`src/rtl/gpio_port_pkg.sv`:
```
// Shared register map, bus widths and parameter legality checks for the Avalon GPIO port.
package gpio_port_pkg;

    localparam int unsigned ADDR_W = 3;
    localparam int unsigned DATA_W = 32;

    localparam logic [ADDR_W-1:0] REG_DIR      = 3'd0;
    localparam logic [ADDR_W-1:0] REG_PIN      = 3'd1;
    localparam logic [ADDR_W-1:0] REG_PORT     = 3'd2;
    localparam logic [ADDR_W-1:0] REG_SET      = 3'd3;
    localparam logic [ADDR_W-1:0] REG_CLR      = 3'd4;
    localparam logic [ADDR_W-1:0] REG_IRQ_MASK = 3'd5;
    localparam logic [ADDR_W-1:0] REG_EDGE_CAP = 3'd6;
    localparam logic [ADDR_W-1:0] REG_EDGE_SEL = 3'd7;

    function automatic bit width_legal(input int unsigned w);
        return (w >= 1) && (w <= DATA_W);
    endfunction

    function automatic bit sync_stages_legal(input int unsigned s);
        return (s >= 2) && (s <= 4);
    endfunction

endpackage

```
`src/rtl/gpio_port_sync.sv`:
```
// Per-bit pin synchroniser with previous-value register and rise/fall detection.
// Edge outputs stay low until the chain has filled after reset, so pins high at reset never fire.
module gpio_port_sync
    import gpio_port_pkg::*;
#(
    parameter int unsigned WIDTH       = 8,
    parameter int unsigned SYNC_STAGES = 2
) (
    input  logic             clk,
    input  logic             reset_n,
    input  logic [WIDTH-1:0] pins,
    output logic [WIDTH-1:0] pin_sync,
    output logic [WIDTH-1:0] rise,
    output logic [WIDTH-1:0] fall
);

    localparam int unsigned PrimeCount = SYNC_STAGES + 1;
    localparam int unsigned CntW       = $clog2(PrimeCount + 1);

    // Index 0 is the stage closest to the pins.
    logic [SYNC_STAGES-1:0][WIDTH-1:0] chain_q;
    logic [WIDTH-1:0]                  prev_q;
    logic [CntW-1:0]                   prime_cnt_q;
    logic                              primed;

    assign primed = (prime_cnt_q == CntW'(PrimeCount));

    always_ff @(posedge clk or negedge reset_n) begin
        if (!reset_n) begin
            chain_q     <= '0;
            prev_q      <= '0;
            prime_cnt_q <= '0;
        end else begin
            chain_q <= {chain_q[SYNC_STAGES-2:0], pins};
            prev_q  <= chain_q[SYNC_STAGES-1];
            if (!primed) begin
                prime_cnt_q <= prime_cnt_q + CntW'(1);
            end
        end
    end

    assign pin_sync = chain_q[SYNC_STAGES-1];
    assign rise     = primed ? (pin_sync & ~prev_q) : '0;
    assign fall     = primed ? (~pin_sync & prev_q) : '0;

endmodule

```
`src/rtl/avalon_gpio_port.sv`:
```
// Avalon-MM bidirectional GPIO port: direction/output latch, synchronised readback, edge capture.
// Define GPIO_PORT_IRQ_EN to build the IRQ_MASK register and the registered level interrupt.
module avalon_gpio_port
    import gpio_port_pkg::*;
#(
    parameter int unsigned       WIDTH       = 8,
    parameter int unsigned       SYNC_STAGES = 2,
    parameter logic [DATA_W-1:0] RESET_DIR   = '0
) (
    input  logic              clk,
    input  logic              reset_n,
    input  logic [ADDR_W-1:0] avs_address,
    input  logic              avs_read,
    input  logic              avs_write,
    input  logic [DATA_W-1:0] avs_writedata,
    output logic [DATA_W-1:0] avs_readdata,
    input  logic [WIDTH-1:0]  port_i,
    output logic [WIDTH-1:0]  port_o,
    output logic [WIDTH-1:0]  port_oe,
    output logic              irq
);

    if (!width_legal(WIDTH) || !sync_stages_legal(SYNC_STAGES)) begin : g_param_check
        $error("avalon_gpio_port: WIDTH must be 1..32 and SYNC_STAGES 2..4");
    end

    logic [WIDTH-1:0]  dir_q, dir_d;
    logic [WIDTH-1:0]  port_q, port_d;
    logic [WIDTH-1:0]  sel_q, sel_d;
    logic [WIDTH-1:0]  cap_q, cap_d;
    logic [WIDTH-1:0]  w1c;
    logic [WIDTH-1:0]  wd;
    logic [WIDTH-1:0]  pin_sync, rise, fall, edges;
    logic [WIDTH-1:0]  mask_rd;
    logic [DATA_W-1:0] rdata_q, rdata_d, rd_word;
    logic              unused_wdata;

    assign wd           = avs_writedata[WIDTH-1:0];
    assign unused_wdata = ^avs_writedata;

    gpio_port_sync #(
        .WIDTH       (WIDTH),
        .SYNC_STAGES (SYNC_STAGES)
    ) u_sync (
        .clk      (clk),
        .reset_n  (reset_n),
        .pins     (port_i),
        .pin_sync (pin_sync),
        .rise     (rise),
        .fall     (fall)
    );

    assign edges = (rise & ~sel_q) | (fall & sel_q);

    always_comb begin
        dir_d  = dir_q;
        port_d = port_q;
        sel_d  = sel_q;
        w1c    = '0;
        if (avs_write) begin
            case (avs_address)
                REG_DIR:      dir_d  = wd;
                REG_PORT:     port_d = wd;
                REG_SET:      port_d = port_q | wd;
                REG_CLR:      port_d = port_q & ~wd;
                REG_EDGE_CAP: w1c    = wd;
                REG_EDGE_SEL: sel_d  = wd;
                default:      ;
            endcase
        end
        // Set-dominant: a fresh edge wins over a simultaneous clear.
        cap_d = (cap_q & ~w1c) | edges;
    end

    // Readback uses current register values, so a same-cycle write is not yet visible.
    always_comb begin
        rd_word = '0;
        case (avs_address)
            REG_DIR:      rd_word[WIDTH-1:0] = dir_q;
            REG_PIN:      rd_word[WIDTH-1:0] = pin_sync;
            REG_PORT:     rd_word[WIDTH-1:0] = port_q;
            REG_IRQ_MASK: rd_word[WIDTH-1:0] = mask_rd;
            REG_EDGE_CAP: rd_word[WIDTH-1:0] = cap_q;
            REG_EDGE_SEL: rd_word[WIDTH-1:0] = sel_q;
            default:      rd_word            = '0;
        endcase
        rdata_d = avs_read ? rd_word : rdata_q;
    end

    always_ff @(posedge clk or negedge reset_n) begin
        if (!reset_n) begin
            dir_q   <= RESET_DIR[WIDTH-1:0];
            port_q  <= '0;
            sel_q   <= '0;
            cap_q   <= '0;
            rdata_q <= '0;
        end else begin
            dir_q   <= dir_d;
            port_q  <= port_d;
            sel_q   <= sel_d;
            cap_q   <= cap_d;
            rdata_q <= rdata_d;
        end
    end

`ifdef GPIO_PORT_IRQ_EN
    logic [WIDTH-1:0] mask_q, mask_d;
    logic             irq_q;

    always_comb begin
        mask_d = mask_q;
        if (avs_write && (avs_address == REG_IRQ_MASK)) begin
            mask_d = wd;
        end
    end

    always_ff @(posedge clk or negedge reset_n) begin
        if (!reset_n) begin
            mask_q <= '0;
            irq_q  <= 1'b0;
        end else begin
            mask_q <= mask_d;
            irq_q  <= |(cap_q & mask_q);
        end
    end

    assign mask_rd = mask_q;
    assign irq     = irq_q;
`else
    assign mask_rd = '0;
    assign irq     = 1'b0;
`endif

    assign avs_readdata = rdata_q;
    assign port_o       = port_q;
    assign port_oe      = dir_q;

endmodule

```
`config.mk`:
```
export PLATFORM = asap7
export DESIGN_NAME = avalon_gpio_port
export DESIGN_NICKNAME = d
export VERILOG_FILES = /design/src/rtl/gpio_port_pkg.sv /design/src/rtl/gpio_port_sync.sv /design/src/rtl/avalon_gpio_port.sv
export SDC_FILE = /design/constraint.sdc
export NUM_CORES = 1
export LEC_CHECK = 0
export ABC_AREA = 1
export BUFFER_PORTS_ARGS = -buffer_cell BUFx2_ASAP7_75t_R
export CAP_MARGIN = 40
export CELL_PAD_IN_SITES_DETAIL_PLACEMENT = 1
export CELL_PAD_IN_SITES_GLOBAL_PLACEMENT = 1
export CORE_UTILIZATION = 31
export CORNER = BC
export CTS_CLUSTER_DIAMETER = 30
export DETAILED_ROUTE_END_ITERATION = 10
export GPL_TIMING_DRIVEN = 0
export PLACE_DENSITY_LB_ADDON = 0.1
export SLEW_MARGIN = 30
export SYNTH_ARGS = -nofsm -noshare
export SYNTH_HDL_FRONTEND = slang
export SYNTH_SLANG_ARGS = --single-unit
```
`constraint.sdc`:
```
# times in ps, capacitances in fF
create_clock -name clk -period 190 [get_ports clk]
set_clock_uncertainty 15 [all_clocks]
set_input_delay 57 -clock clk [delete_from_list [all_inputs] [get_ports clk]]
set_output_delay 57 -clock clk [all_outputs]
set_load 0.5 [all_outputs]
```
# After elaboration in Yosys (flattened, before gate mapping)
# Cells that the tools add are included.
# word_totals
word_cells	42
output_inout_bits	49
reg_bits	66
in_bits	47
# classes
n_mux	6
reduce_logical	5
add_sub_neg	1
n_eq_ne	7
n_bitwise	14
# ops
cell	count
8-bit bitwise AND	6
8-bit inverter	5
8-bit one-hot mux with 5 select lines	1
8-bit 2-to-1 mux	4
8-bit bitwise OR	3
8-bit one-hot mux with 3 select lines	1
3-bit equality test (second input constant)	3
3-bit by 2-bit equality test with 1-bit output (second input constant)	2
2-bit AND reduction	3
3-bit by 1-bit equality test with 1-bit output (second input constant)	1
3-bit zero test	1
3-bit nonzero test	1
2-bit by 1-bit adder with 2-bit output (second input constant)	1
2-bit equality test (second input constant)	1

# Depth between registers and ports, before layout
# Gate-level depths: netlist of the first run.
# depth
ltp_word	6
ltp_mapped	6
ltp_nobuf	6

# Cells and area by module
# Synthesis of the first run repeated with hierarchy kept, for this count alone.
# hier_totals
cells_unflattened	414
hier_area_um2	56.395
# modules_own_cells
mod	seq_area_each_um2	instances	area_each_um2	cells_per_inst
avalon_gpio_port	15.163	1	40.766	317
gpio_port_sync	9.856	1	15.630	97

# Worst setup path before layout of the first run
# Ideal clock, no wire load.
# synth_path
path_kind	input-to-reg
start	input port avs_address[2]
end	register rdata_q[2], in the netlist avs_readdata[2]
path_stages	6
t_required_ps	159.9
setup_time_ps	15.1
t_arrival_ps	151.6
setup_slack_ps	8.3
path_buffers	1
cell_sequence	NOR2x1 > BUFx3 > NAND3x1 > NAND2x1 > NOR2x1 > AOI21x1
# synth_between
elab_chain_cells	2
word_cells_on_any_way	6
classes_between	eq/ne: 4; mux: 1; reduce/logical: 1
# synth_lines
element	line	text
start: declaration	avalon_gpio_port.sv:12	input logic [ADDR_W-1:0] avs_address,
3-bit by 1-bit equality test with 1-bit output (tied with other cells)	avalon_gpio_port.sv:78	case (avs_address)
8-bit one-hot mux with 5 select lines (*)	avalon_gpio_port.sv:78	
end signal: assignment	avalon_gpio_port.sv:102	rdata_q <= rdata_d;
end: declaration	avalon_gpio_port.sv:35	logic [DATA_W-1:0] rdata_q, rdata_d, rd_word;
# Every way passes the cells marked *; elsewhere a longest branch is shown, timed or not.
# A chain may end at the register's enable or synchronous reset.

# Final worst setup path of the first run
# layout_path
start	register dir_q[1], in the netlist port_oe[1]
end	output port port_oe[1]
# layout_rtl
element	line	text
start: declaration	avalon_gpio_port.sv:27	logic [WIDTH-1:0] dir_q, dir_d;
start signal: assignment	avalon_gpio_port.sv:92	dir_q <= RESET_DIR[WIDTH-1:0];
start signal: assignment	avalon_gpio_port.sv:98	dir_q <= dir_d;
end: declaration	avalon_gpio_port.sv:19	output logic [WIDTH-1:0] port_oe,
# No word-level cell between the ends.

==> results of run 1 <==
-- worst max-delay path: cells and delay by family (launching register included) --
family	cells	cell delay, ps
DFF	1	44
buffers and inverters	2	25
-- through the flow --
step	hold slack (ps)	setup WS, ps	total power [mW]	instances	TNS [ps]
2_1_floorplan	15.8	8.25	0.767	437	0
3_3_place_gp	15.9	-35.6	0.855	577	-1029
3_5_place_dp	16.3	-36.9	0.863	579	-1092
4_1_cts	1.83	-1.94	1.30	614	-4.38
5_1_grt	0.115	-3.53	1.38	631	-22.8
6_report	3.79	2.26	1.33	631	0
-- kinds of logic after synthesis --
family                 synth area share (%)
buffers and inverters                  10.5
other                                 0.172
AOI/OAI and AO/OA                      16.7
and+or+nand+nor                        23.3
DFF                                    49.3
-- cell type report --
type	instances	area [sq um]	share of cell area (%)
sequential	66	25.0	37.6
multi-input combinational	188	20.3	30.6
timing repair buffer	84	7.17	10.8
tie	91	3.98	5.98
inverter	60	2.84	4.27
tap	94	2.74	4.12
buffer	32	2.67	4.01
clock buffer	15	1.72	2.58
clock inverter	1	0.0729	0.110
-- layer usage --
metal / GRT usage, % / up-vias / wire length [um]
M1: - / 1344 / -
M2: 16.1 / 1953 / 512
M3: 12.6 / 134 / 523
M4: 2.42 / 39 / 83
M5: 2.82 / 0 / 40
M6: 0 / 0 / 0
M7: 0 / - / 0
-- cell usage after synthesis --
cell                      n
DFFASRHQNx1_ASAP7_75t_R  66
INVx1_ASAP7_75t_R        58
NOR2x1_ASAP7_75t_R       43
OAI21x1_ASAP7_75t_R      39
BUFx2_ASAP7_75t_R        27
NAND3x1_ASAP7_75t_R      26
AO21x1_ASAP7_75t_R       24
NAND2x1_ASAP7_75t_R      23
OA21x2_ASAP7_75t_R        9
AND3x1_ASAP7_75t_R        8
AOI21x1_ASAP7_75t_R       8
NAND2x2_ASAP7_75t_R       3
BUFx3_ASAP7_75t_R         2
INVx2_ASAP7_75t_R         2
NOR2x2_ASAP7_75t_R        2
AND2x2_ASAP7_75t_R        1
BUFx12f_ASAP7_75t_R       1
BUFx4f_ASAP7_75t_R        1
BUFx6f_ASAP7_75t_R        1
NAND3x2_ASAP7_75t_R       1
OR2x2_ASAP7_75t_R         1
TIEHIx1_ASAP7_75t_R       1
TIELOx1_ASAP7_75t_R       1
-- final timing paths --
path,startpoint,end,slack [ps],cells past startpoint
worst min register to register,u_sync.chain_q[3],u_sync.pin_sync[3],15,1
worst max register to register,u_sync.prime_cnt_q[0],cap_q[7],28,3
worst max-delay path,port_oe[1],port_oe[1],2,2
worst min-delay path,port_i[5],u_sync.chain_q[5],4,2
min in group asynchronous,reset_n,port_oe[7],6,1
max in group asynchronous,reset_n,u_sync.chain_q[2],77,3
-- state kept, by name, indices dropped and copies added, names as in the netlist --
| name | count |
|---|---|
| avs_readdata | 8 |
| cap_q | 8 |
| port_o | 8 |
| port_oe | 8 |
| sel_q | 8 |
| u_sync.chain_q | 8 |
| u_sync.pin_sync | 8 |
| u_sync.prev_q | 8 |
| u_sync.prime_cnt_q | 2 |
-- timing repair --
item                                   CTS  global route
hold buffers                             8             0
setup endpoints to repair               16            20
endpoints found under the hold margin    8             0
setup buffers                           11            17
cloned                                   0             0
gates resized for setup                 17             6
-- layout by cell type, fill, tap and decap left out, drive strengths merged --
master,instances
INV,61
AOI21,8
BUF,131
TIELO,25
AND3,8
TIEHI,66
OR2,1
NAND3,27
OA21,9
OAI21,39
AO21,24
DFFASRHQN,66
AND2,1
NAND2,26
NOR2,45
-- report_power, final --
group          switching, mW  total, mW  internal [mW]
Sequential            0.0277      0.526          0.498
Clock                  0.188      0.405          0.217
Combinational          0.213      0.398          0.184
==> out/results.env, run 1 <==
DESIGN.FINAL.NETS=579
CP-START-KIND='register'
RSZ0062_AT_GRT='yes'
CRITICAL-PATH-MAX-STAGE-DELAY_PS=44
MIN_PERIOD_OVER_PERIOD_PCT=98.8
YOSYSSEQAREASHARE_PCT=49.3
CELLLEAKAGEPOWER_nW=30.8
PORT_BUFFER_CELLS=46
FILLERS=1054
COMBINED_AREA_OF_ALL_SYNTHESIZED_CELLS_SQ_UM=50.8
DRC_ERRORS=0
INSERTION_DELAY_PS=47
MAX-SLEW-MARGIN-REL_PCT=70.0
TIMING.MAX_CAP.VIOLATIONS=0
INSERTEDDIODECOUNT=0
FLOORPLAN.IO_PINS=96
COUNT_OF_MAPPED_CELLS_OUT_OF_SYNTHESIS=348
WORST-SETUP-PATH-TYPE='reg2out'
OUTCOME='finished, final reports clean'
DRT-PASS1-ITER-COUNT=3
DETAILED_PLACE_HPWL_UM=847
CLK_PATH_BUF_DEPTH=2
CP_MAX_FO=2
AREA_GROWTH_SYN_TO_LAYOUT_PCT=31.1
SYNTHDOMINANTCELLAREASHARE_PCT=49.3
SETUP_VIOLATIONS=0
VIA_COUNT_OF_THE_FIRST_GLOBAL_ROUTING_PASS=3372
GRTUSAGETOTAL_PCT=6.89
FP.COREAREA_SQ_UM=162
POST_ROUTE_CELLS_DRIVE_ABOVE_1_SHARE_PCT=30.5
NETLIST_TOP_CELLS_AREA='DFFASRHQNx1_ASAP7_75t_R 49%, OAI21x1_ASAP7_75t_R 9.0%, NAND3x1_ASAP7_75t_R 8.2%'
CTS-ROOT-BUF='BUFx4_ASAP7_75t_R'
GRT_FIRST_PASS_WIRELENGTH_UM=1780
SYNTHDOMINANTAREACELLTYPE='DFFASRHQNx1_ASAP7_75t_R'
VIA_PER_INST=5.50
INITIAL_CORE_UTIL_PCT=31.4
TIMING_WORST_SLEW_PIN_VALUE_PS=95.9
GRT_MAX_DEGREE=24
DETAILED_ROUTE_WIRE_LENGTH_UM=1160
CLOCK-SINKS=66
SYNTH_CELL_TYPE_COUNT=23
END_KIND='primary output'
TIMING.FMAX_GHz=5.33
CTS_INSERTED_BUFFERS=9
P_PER_AREA_nW_PER_UM2=20000
LAYOUT_MIN_CYCLE_TIME_PS=188
TRITONCTS_CLOCK_TREE='done'
SYNTHESIS.AREA_PER_INSTANCE_SQ_UM=0.146
DEPTH_OF_THE_CTS_H_TREE=3
IRDROPWORSTVDD_mV=4.18
CP_DATA_REQUIRED_TIME_PS=118
CP_CELL_SEQUENCE='INVx1, BUFx3'
FINAL_CORE_UTILIZATION_PCT=41.2
FINAL_AREA_SQ_UM=66.6
DIE_AREA_SQ_UM=219
SYNTH-SEQ-CELLS=66
DIE_WIDTH_UM=14.8
MIN_PATH_TYPE='in2reg'
VIAS=3470
NUM_ROWS=47
REPORT.FINAL.HOLD_VIOL_COUNT=0
FINAL-MAX-SLEW-VIOLATION-COUNT=0
DRT_FIRST_ITER_VIOLATIONS=53
POST_DP_CELL_AREA_SQ_UM=61.4
GP_ROUTABILITY_CONGESTION=0.523
DETAIL_ROUTE.WL_PER_CELL_UM=1.84
DIE_HEIGHT_UM=14.8
WORST-ENDPOINT-ARRIVAL_PS=116
SYNTH.YOSYS.WARNINGS=1
GR-TOTAL-OVERFLOW=0
CRITPATHSLOWESTCELL='DFFASRHQNx1_ASAP7_75t_R'
ANT_NETS=0
CLK_TRANSITION_REPORTED_PATHS_PS=17
Power figures use the tool's default switching activity.
==> run 2, diff against run 1 <==
--- a/config.mk
+++ b/config.mk
@@ -12,6 +12,7 @@
 export CELL_PAD_IN_SITES_GLOBAL_PLACEMENT = 1
 export CORE_UTILIZATION = 31
 export CORNER = BC
+export CTS_BUF_LIST = BUFx4_ASAP7_75t_R BUFx8_ASAP7_75t_R
 export CTS_CLUSTER_DIAMETER = 30
 export DETAILED_ROUTE_END_ITERATION = 10
 export GPL_TIMING_DRIVEN = 0
==> run 2 against run 1 <==
Net effect: maximum frequency down 0.28%; via count up 0.43%; wire length unchanged; critical path type unchanged; highest routed layer unchanged.
==> out/results.env, run 2 (synthesized netlist as in run 1, its figures left out) <==
OUTCOME='finished, final reports clean'
DETAILED_PLACE_HPWL_UM=847  # unchanged
FP.COREAREA_SQ_UM=162  # unchanged
TRITONCTS_CLOCK_TREE='done'
PORT_BUFFER_CELLS=46  # unchanged
AREA_GROWTH_SYN_TO_LAYOUT_PCT=31.8
REG2REG_DEPTH=3  # unchanged
GRT_FIRST_PASS_WIRELENGTH_UM=1780  # -0.22%
CRITICAL-PATH-MAX-STAGE-DELAY_PS=44  # about the same
DRT_FIRST_ITER_VIOLATIONS=44  # -17%
TIMING_WORST_SLEW_PIN_VALUE_PS=95.0  # -0.867 ps
ANT_NETS=0  # unchanged
CLOCK-SINKS=66  # unchanged
FF2FF_SETUP_SLACK_PS=28  # about the same
VIA_COUNT_OF_THE_FIRST_GLOBAL_ROUTING_PASS=3362  # -0.30%
FINAL.SETUP.WORST_SLACK_PS=1.74  # -0.523 ps
WORST-ENDPOINT-ARRIVAL_PS=116  # about the same
ENDPOINT_OF_THE_MOST_CRITICAL_REGISTER_TO_REGISTER_PATH='cap_q[7]'
GR-TOTAL-OVERFLOW=0  # unchanged
SETUP_VIOLATIONS=0  # unchanged
WORST-SETUP-PATH-TYPE='reg2out'
REPORT.FINAL.HOLD_VIOL_COUNT=0  # unchanged
VIA_PER_INST=5.48  # -0.36%
INSERTION_DELAY_PS=48  # about the same
GRT_MAX_DEGREE=24  # unchanged
TIMING.FMAX_GHz=5.31  # -0.28%
ROUTED-WL-M4_UM=94  # +13%
FILLERS=1046  # -0.76%
MULTI_INPUT_COMB_AREA_SQ_UM=20.3  # unchanged
CP_CELL_SEQUENCE='INVx1, BUFx3'
CRITPATHSLOWESTCELL='DFFASRHQNx1_ASAP7_75t_R'
TIMING.MAX_CAP.VIOLATIONS=0  # unchanged
CLK_TRANSITION_REPORTED_PATHS_PS=16  # about the same
CRIT_BUF_INV=2  # unchanged
CP-START-KIND='register'
DETAIL_ROUTE.WIRELENGTH.M2_UM=505  # -1.4%
MIN_PERIOD_OVER_PERIOD_PCT=99.1  # +0.28 points
CRITICAL-PATH-TOP-DELAY-FAMILY='flip-flops'
DETAILED_ROUTE_WIRE_LENGTH_UM=1160  # unchanged
DETAILROUTE.WIRELENGTH.M3_UM=530  # +1.3%
END_KIND='primary output'
TIMING.HOLD.WORST_PATH_DEPTH=2  # unchanged
STARTPOINT='port_oe[6]'
GRTUSAGETOTAL_PCT=6.86  # -0.026 points
DIE_WIDTH_UM=14.8  # unchanged
LAYOUT.CELLS.MOST_COMMON='BUFx2_ASAP7_75t_R'
DIE_HEIGHT_UM=14.8  # unchanged
FLOORPLAN.IO_PINS=96  # unchanged
LAYOUT_MIN_CYCLE_TIME_PS=188  # +0.523 ps
MIN_PATH_TYPE='in2reg'
DIE_AREA_SQ_UM=219  # unchanged
NUM_ROWS=47  # unchanged
POST_ROUTE_CELLS_DRIVE_ABOVE_1_SHARE_PCT=31.2  # +0.64 points
VIAS=3485  # +0.43%
INSERTEDDIODECOUNT=0  # unchanged
DESIGN.FINAL.NETS=584  # +0.86%
RSZ0062_AT_GRT='yes'
FINAL-MAX-SLEW-VIOLATION-COUNT=0  # unchanged
INITIAL_CORE_UTIL_PCT=31.4  # unchanged
REGAREA_SQ_UM=25.0  # unchanged
MAX-SLEW-MARGIN-REL_PCT=70.3  # +0.27 points
PLACE_WORST_SETUP_SLACK_PS=-36.9  # unchanged
DEPTH_OF_THE_CTS_H_TREE=3  # unchanged
DRC_ERRORS=0  # unchanged
P_PER_AREA_nW_PER_UM2=19700  # -1.2%
CP_MAX_FO=2  # unchanged
CP_DATA_REQUIRED_TIME_PS=118  # about the same
HOLD_PATH_END='u_sync.chain_q[6]'
DRT-PASS1-ITER-COUNT=3  # unchanged
CTS_INSERTED_BUFFERS=9  # unchanged
LAYOUT_COMMON_CELLS='71 x BUFx2_ASAP7_75t_R, 66 x DFFASRHQNx1_ASAP7_75t_R, 66 x TIEHIx1_ASAP7_75t_R'
WORST_HOLD_STARTPOINT='port_i[6]'
CRIT-REG2REG-LAUNCH='u_sync.prime_cnt_q[0]'
FINAL.HOLD.WORST_SLACK_PS=4.01  # +0.219 ps
PATH_DEPTH=2  # unchanged
CELLLEAKAGEPOWER_nW=31.0  # +0.72%
CTS-ROOT-BUF='BUFx4_ASAP7_75t_R'
DETAIL_ROUTE.WL_PER_CELL_UM=1.83  # -0.79%
IRDROPWORSTVDD_mV=4.05  # -3.1%
CLK_PATH_BUF_DEPTH=2  # unchanged
GP_ROUTABILITY_CONGESTION=0.523  # unchanged
run 2: cell count changes in the layout (fill, tap and decap cells not counted), sizes merged:
cell / delta
INV: +1
BUF: +4
run 2: timing repair:
action                                 in CTS  in global routing
resized for setup                          17                  8
endpoints found under the hold margin       8                  2
setup buffers                              11                 20
hold buffers                                8                  2
setup endpoints to repair                  16                 23
run 2: worst max-delay path by stage:
| stage | endpoint | slack [ps] |
|---|---|---|
| 3_3_place_gp | cap_q[3] | -36 |
| 6_report | port_oe[6] | 2 |
| 4_1_cts | port_o[0] | -2 |
| 2_1_floorplan | avs_readdata[2] | 8 |
| 3_5_place_dp | cap_q[2] | -37 |
| 5_1_grt | port_oe[6] | -4 |
run 2: routing by layer:
metal / global-route usage (%) / share of wire (%) / vias up
M4: 3.08 / 8.1 / 41
M6: 0 / 0 / 0
M1: - / - / 1354
M2: 16.1 / 43 / 1962
M7: 0 / 0 / -
M3: 12.6 / 46 / 128
M5: 2.04 / 2.7 / 0
run 2: final cells by class:
type,count,share of cell area (%)
multi-input combinational,188,30.4
tie,91,5.95
timing repair buffer,89,11.4
clock inverter,2,0.196
clock buffer,14,2.35
inverter,60,4.25
buffer,32,3.99
tap,94,4.10
sequential,66,37.4
run 2: report_power, final:
part | internal [mW] | switching, mW
clock network | 0.201 | 0.189
logic | 0.190 | 0.215
registers | 0.498 | 0.0276
run 2: stage by stage:
| stage | std cells | area [sq um] | setup TNS [ps] | utilization, % | power, mW |
|---|---|---|---|---|---|
| after global routing | 636 | 66.9 | -27.5 | 41.4 | 1.37 |
| after detailed placement | 579 | 61.4 | -1092 | 38.0 | 0.863 |
| after CTS | 614 | 64.9 | -3.90 | 40.1 | 1.29 |
| final | 636 | 66.9 | 0 | 41.4 | 1.32 |
| after floorplan | 437 | 54.7 | 0 | - | 0.767 |
| after global placement | 577 | 60.8 | -1029 | 37.6 | 0.855 |
